$ cat src/rtl/la_ibuf_filter.sv
// Pad-side input conditioner: resynchronises an asynchronous pad input into clk,
// rejects pulses shorter than FILTER cycles and emits rise/fall/glitch strobes.
module la_ibuf_filter #(
   parameter string PROP       = "DEFAULT",
   parameter int    SYNCSTAGES = 2,
   parameter int    FILTER     = 4,
   parameter logic  RSTVAL     = 1'b0
) (
   input  logic clk,
   input  logic nreset,
   input  logic in,
   input  logic filten,
   output logic z,
   output logic rise,
   output logic fall,
   output logic glitch
);

   localparam int CW = (FILTER > 1) ? $clog2(FILTER + 1) : 1;

   // PROP only tags the implementation for downstream flows; it has no logic.
   if (PROP == "") begin : g_prop_unset
   end

   logic [SYNCSTAGES-1:0] sync;
   logic                  s;
   logic [CW-1:0]         cnt;
   logic [CW-1:0]         thr;

   assign s   = sync[SYNCSTAGES-1];
   assign thr = filten ? CW'(FILTER - 1) : '0;

   // Plain flop chain so the synthesis flow can recognise it as a synchroniser.
   always_ff @(posedge clk or negedge nreset) begin
      if (!nreset) begin
         sync <= {SYNCSTAGES{RSTVAL}};
      end else begin
         sync <= {sync[SYNCSTAGES-2:0], in};
      end
   end

   // A new level is accepted only after s has disagreed with z for thr+1 edges;
   // falling back to agreement before that aborts the pending transition.
   always_ff @(posedge clk or negedge nreset) begin
      if (!nreset) begin
         z      <= RSTVAL;
         cnt    <= '0;
         rise   <= 1'b0;
         fall   <= 1'b0;
         glitch <= 1'b0;
      end else begin
         rise   <= 1'b0;
         fall   <= 1'b0;
         glitch <= 1'b0;
         if (s == z) begin
            if (cnt != '0) begin
               cnt    <= '0;
               glitch <= 1'b1;
            end
         end else if (cnt < thr) begin
            cnt <= cnt + 1'b1;
         end else begin
            z    <= s;
            cnt  <= '0;
            rise <= s;
            fall <= ~s;
         end
      end
   end

endmodule
$ cat config.mk
export PLATFORM = ihp-sg13g2
export DESIGN_NAME = la_ibuf_filter
export DESIGN_NICKNAME = d
export VERILOG_FILES = /design/src/rtl/la_ibuf_filter.sv
export SDC_FILE = /design/constraint.sdc
export NUM_CORES = 1
export LEC_CHECK = 0
export ABC_CLOCK_PERIOD_IN_PS = 800
export BUFFER_PORTS_ARGS = -buffer_cell sg13g2_buf_2
export CAP_MARGIN = 20
export CORE_AREA = 24 24 87 90
export DETAILED_ROUTE_END_ITERATION = 12
export DIE_AREA = 0 0 111 114
export GPL_TIMING_DRIVEN = 0
export PLACE_DENSITY = 0.39
export SYNTH_ARGS = -nofsm -noshare
export SYNTH_HDL_FRONTEND = slang
export SYNTH_SLANG_ARGS = --single-unit
$ cat constraint.sdc
create_clock -name clk -period 0.8 [get_ports clk]
set_input_delay 0.08 -clock clk [delete_from_list [all_inputs] [get_ports clk]]
set_output_delay 0.08 -clock clk [all_outputs]
set_load 0.03 [all_outputs]
Word-level counts from Yosys, hierarchy flattened
Index checks and enable logic that the tools add are counted.

Add/sub/neg operators: 1. Multipliers: 0. Div/mod/pow operators: 0. Order comparisons: 1. Equality and inequality tests: 2. Shift-type cells: 0. Muxes and demuxes: 10. Bitwise logic cells: 3. Reductions and logical operators: 2.

Operator list (count): 2-to-1 mux 3 bit (3); 2-to-1 mux 1 bit (6); adder 3 x 1 -> 3 bit, second input constant (1); less-than comparator 3 x 2 -> 1 bit (1); inverter 1 bit (3); nonzero test 3 bit (1); 2-to-1 mux 2 bit (1); inequality test 2 x 1 -> 1 bit, second input constant (1); AND reduction 2 bit (1); == test 1 bit (1).

Register bits after elaboration: 9. Bits in latches: 0. Memory bits (writable): 0. ROM bits: 0. Output and inout bits: 4. Word-level logic and storage cells: 25. Memories: 0.

Depth between registers and ports, before layout
Depth after elaboration: 4. Depth in mapped cells: 3.

Least setup slack after synthesis
OpenSTA, ideal clock, no wires.

Path type: register to register. Start point: register z. End point: register cnt[1]. Data arrival time: 0.563 ns. Data required time: 0.679 ns. Setup slack: 0.116 ns. Cell stages (with the launch flop): 4. Buffers on the path: 0. Period minus slack after synthesis: 0.684 ns. Cells stage by stage: dfrbpq_1 xor2_1 nand2_1 nor2_1.

Cells in the longest elaborated chain, start to end: 2. Elaborated cells between the ends (all ways): 3. Classes of those cells: eq/ne (2); mux (1).

RTL lines: from (decl) (RTL line 13) `output logic z,`; from (signal assigned) (RTL line 63) `z <= s;`; == test 1 bit * (RTL line 55) `if (s == z) begin`; inequality test 2 x 1 -> 1 bit (no line) or 2-to-1 mux 3 bit (tied branches); to (signal assigned) (RTL line 61) `cnt <= cnt + 1'b1;`; to (decl) (RTL line 27) `logic [CW-1:0] cnt;`.

Every way passes the cells marked *; elsewhere a longest branch is shown, timed or not. A chain may end at the register's enable or synchronous reset.

Worst setup path in the final report
Ends and elaborated chain as after synthesis.

==> impl_metrics.py <==
metrics = {
    "outcome": {
        "status": "completed",
    },
    "grt": {
        "antenna_found_initial": 0,
        "grt_pass1_vias": 192,
        "grt_pass1_wl_microns": 1230,
        "grt_overflow": 0,
        "grt_max_degree": 9,
        "grt_use_total_pct": 1.04,
    },
    "power_and_ir_drop": {
        "pwr_density_cell_nw_per_um2": 1280,
        "ir_worst_vdd_v": 0.00291,
        "p_comb_share_pct": 8.4,
        "leakage_nw": 199,
        "p_sw_w": 0.000132,
        "clockPowerShare_pct": 19.1,
        "power_frac_seq_pct": 72.5,
        "p_int_w": 0.000676,
        "p_sw_share_pct": 16.3,
    },
    "setup_path": {
        "critPathRequiredTime_ns": 0.83,
        "cp_data_arrival_time_ns": 0.69,
        "path_class": "register to register",
        "cp-end-kind": "register",
        "cp_top_family": "flip-flops",
        "crit_path_start_kind": "register",
        "crit_slowest_cell": "dfrbpq_1",
        "crit_chain": "xor2_1 > nand2_1 > nor2_1",
        "critical_path_buf_inv_count": 0,
        "cp_slowest_stage_delay_ns": 0.23,
        "cp_max_fo": 5,
    },
    "timing": {
        "drv_fanout": 0,
        "finalCritPeriodShare_pct": 82.6,
        "finalCriticalPeriod_ns": 0.661,
        "hold_viol_final": 0,
        "tightest_slew_ns": 0.109,
        "rsz0062_at_grt": "no",
        "relSlewSlack_pct": 95.7,
        "finalSetupViolations": 0,
        "fin_setup_tns_ns": 0,
        "drv_slew": 0,
        "fmax_ghz": 1.51,
        "whs_ns": 0.104,
        "finClkSkew_ns": 0.000226,
    },
    "route": {
        "routed_wl_microns": 779,
        "wl_metal3_microns": 506,
        "dr_wl_metal4_microns": 0,
        "via_per_inst": 5.30,
        "drc": 0,
        "vias": 175,
        "drt-metal2-wl_microns": 273,
        "drtIter0Drc": 3,
        "wl_per_cell_microns": 23.6,
        "drtAntennaViolNets": 0,
        "drt_pass1_iterations": 2,
    },
    "place": {
        "place_congestion": 0.507,
        "hpwl_microns": 619,
        "port_buffers": 7,
    },
    "clock_network": {
        "cts_setup_buffers": 0,
        "clk_path_buf_depth": 2,
        "cts-hold-fix-buffers": 0,
        "clk_latency_ns": 0.15,
        "cts.clk_slew.worst_paths_ns": 0.05,
        "htreeDepth": 1,
        "post_cts_resized": 0,
        "numCtsBuffers": 3,
        "cts-root-buf": "buf_2",
        "cts_tree": "built",
        "clkSinkCount": 8,
    },
    "final_layout": {
        "final_common_cell": "buf_2",
        "nNetsFinal": 39,
        "synthToLayoutAreaGrowth_pct": 20.3,
        "antennaDiodeCount": 0,
        "mostFrequentLayoutCells": "buf_2, dfrbpq_1, nor2_1",
        "layout-drive-gt1-share_pct": 36.4,
    },
    "die": {
        "ios": 8,
        "tapCellCount": 0,
        "core_sq_um": 3800,
        "die-area_sq_um": 12700,
        "placementRows": 16,
        "die_w_microns": 111,
        "start_util_pct": 13.8,
        "die_h_microns": 114,
    },
    "yosys": {
        "synth_area_per_cell_sq_um": 23.9,
        "syn_area_sq_um": 526,
        "synth_fp_nets": 26,
        "synth.area.top_cells": "dfrbpq_1, nor2_1, mux2_2",
        "ys_warn_count": 1,
        "yosys_register_bits": 8,
        "synth_cells": 22,
        "synth_cell_types": 9,
        "ys_seq_area_share_pct": 74.5,
        "synth.top_cell.area_share_pct": 74.5,
        "synth_top_cell_by_area": "dfrbpq_1",
    },
    "run": {
        "max_cap_violations": 0,
    },
    "hold_path": {
        "worstHoldPathType": "primary input to register",
    },
}
-- tightest hold or removal path: cells and delay by family --
family,cells,cell delay (ns)
buffers and inverters,1,0.06
AND/OR/NAND/NOR,2,0.08
-- final timing paths --
kind                          from      end  slack, ns  cells past startpoint
max                              z   cnt[1]       0.14                      3
min                         filten   cnt[0]       0.10                      3
max reg2reg                      z   cnt[1]       0.14                      3
min reg2reg                sync[0]  sync[1]       0.20                      0
max in group asynchronous   nreset     rise       0.60                      1
min in group asynchronous   nreset  sync[0]       0.18                      1
-- synth_stat cells (all sizes together) --
cell,count
nor2,4
xor2,1
nand2,1
inv,3
xnor2,1
nor3,2
dfrbpq,8
a21oi,1
mux2,1
-- sequential cells by signal, summed over array words and instances (netlist names) --
name / flops
rise: 1
sync: 2
glitch: 1
fall: 1
cnt: 2
z: 1
-- area by class of cell --
| cell class | instances | area, sq um |
|---|---|---|
| sequential | 8 | 392 |
| inverter | 3 | 16.3 |
| clock buffer | 3 | 27.2 |
| fill | 283 | 3170 |
| multi-input combinational | 11 | 118 |
| timing repair buffer | 8 | 79.8 |
-- power by group through the flow --
stage / Sequential, W / Clock, W / Combinational (W)
floorplan: 0.000606 / 0 / 0.0000239
global placement: 0.000592 / 0 / 0.0000669
detailed placement: 0.000593 / 0 / 0.0000667
CTS: 0.000586 / 0.000159 / 0.0000668
global route: 0.000588 / 0.000175 / 0.0000757
finish: 0.000586 / 0.000154 / 0.0000681
-- per-stage QoR --
stage / area [sq um] / power (W) / utilization (%) / std cells / worst slack (ns)
finish: 633 / 0.000808 / 16.7 / 33 / 0.139
global route: 633 / 0.000839 / 16.7 / 33 / 0.0583
CTS: 617 / 0.000812 / 16.2 / 32 / 0.131
detailed placement: 590 / 0.000660 / 15.5 / 29 / 0.151
global placement: 590 / 0.000659 / 15.5 / 29 / 0.153
floorplan: 526 / 0.000630 / - / 22 / 0.116
-- cell families (layout without fill, tap and decap cells) --
| kind of cell | count (synthesis) | after routing | share of synthesized area [%] |
|---|---|---|---|
| xor+xnor | 2 | 2 | 5.52 |
| compound gates | 1 | 1 | 2.76 |
| simple gates | 7 | 7 | 10.3 |
| flops | 8 | 8 | 74.5 |
| mux | 1 | 1 | 3.79 |
| buf+inv | 3 | 14 | 3.10 |
-- layer usage --
metal | share of wire, % | global-route usage, %
Metal2 | 35 | 1.62
Metal3 | 65 | 2.39
Metal4 | 0 | 0
Metal5 | 0 | 0
No activity file was read; power rests on OpenSTA's default activity.
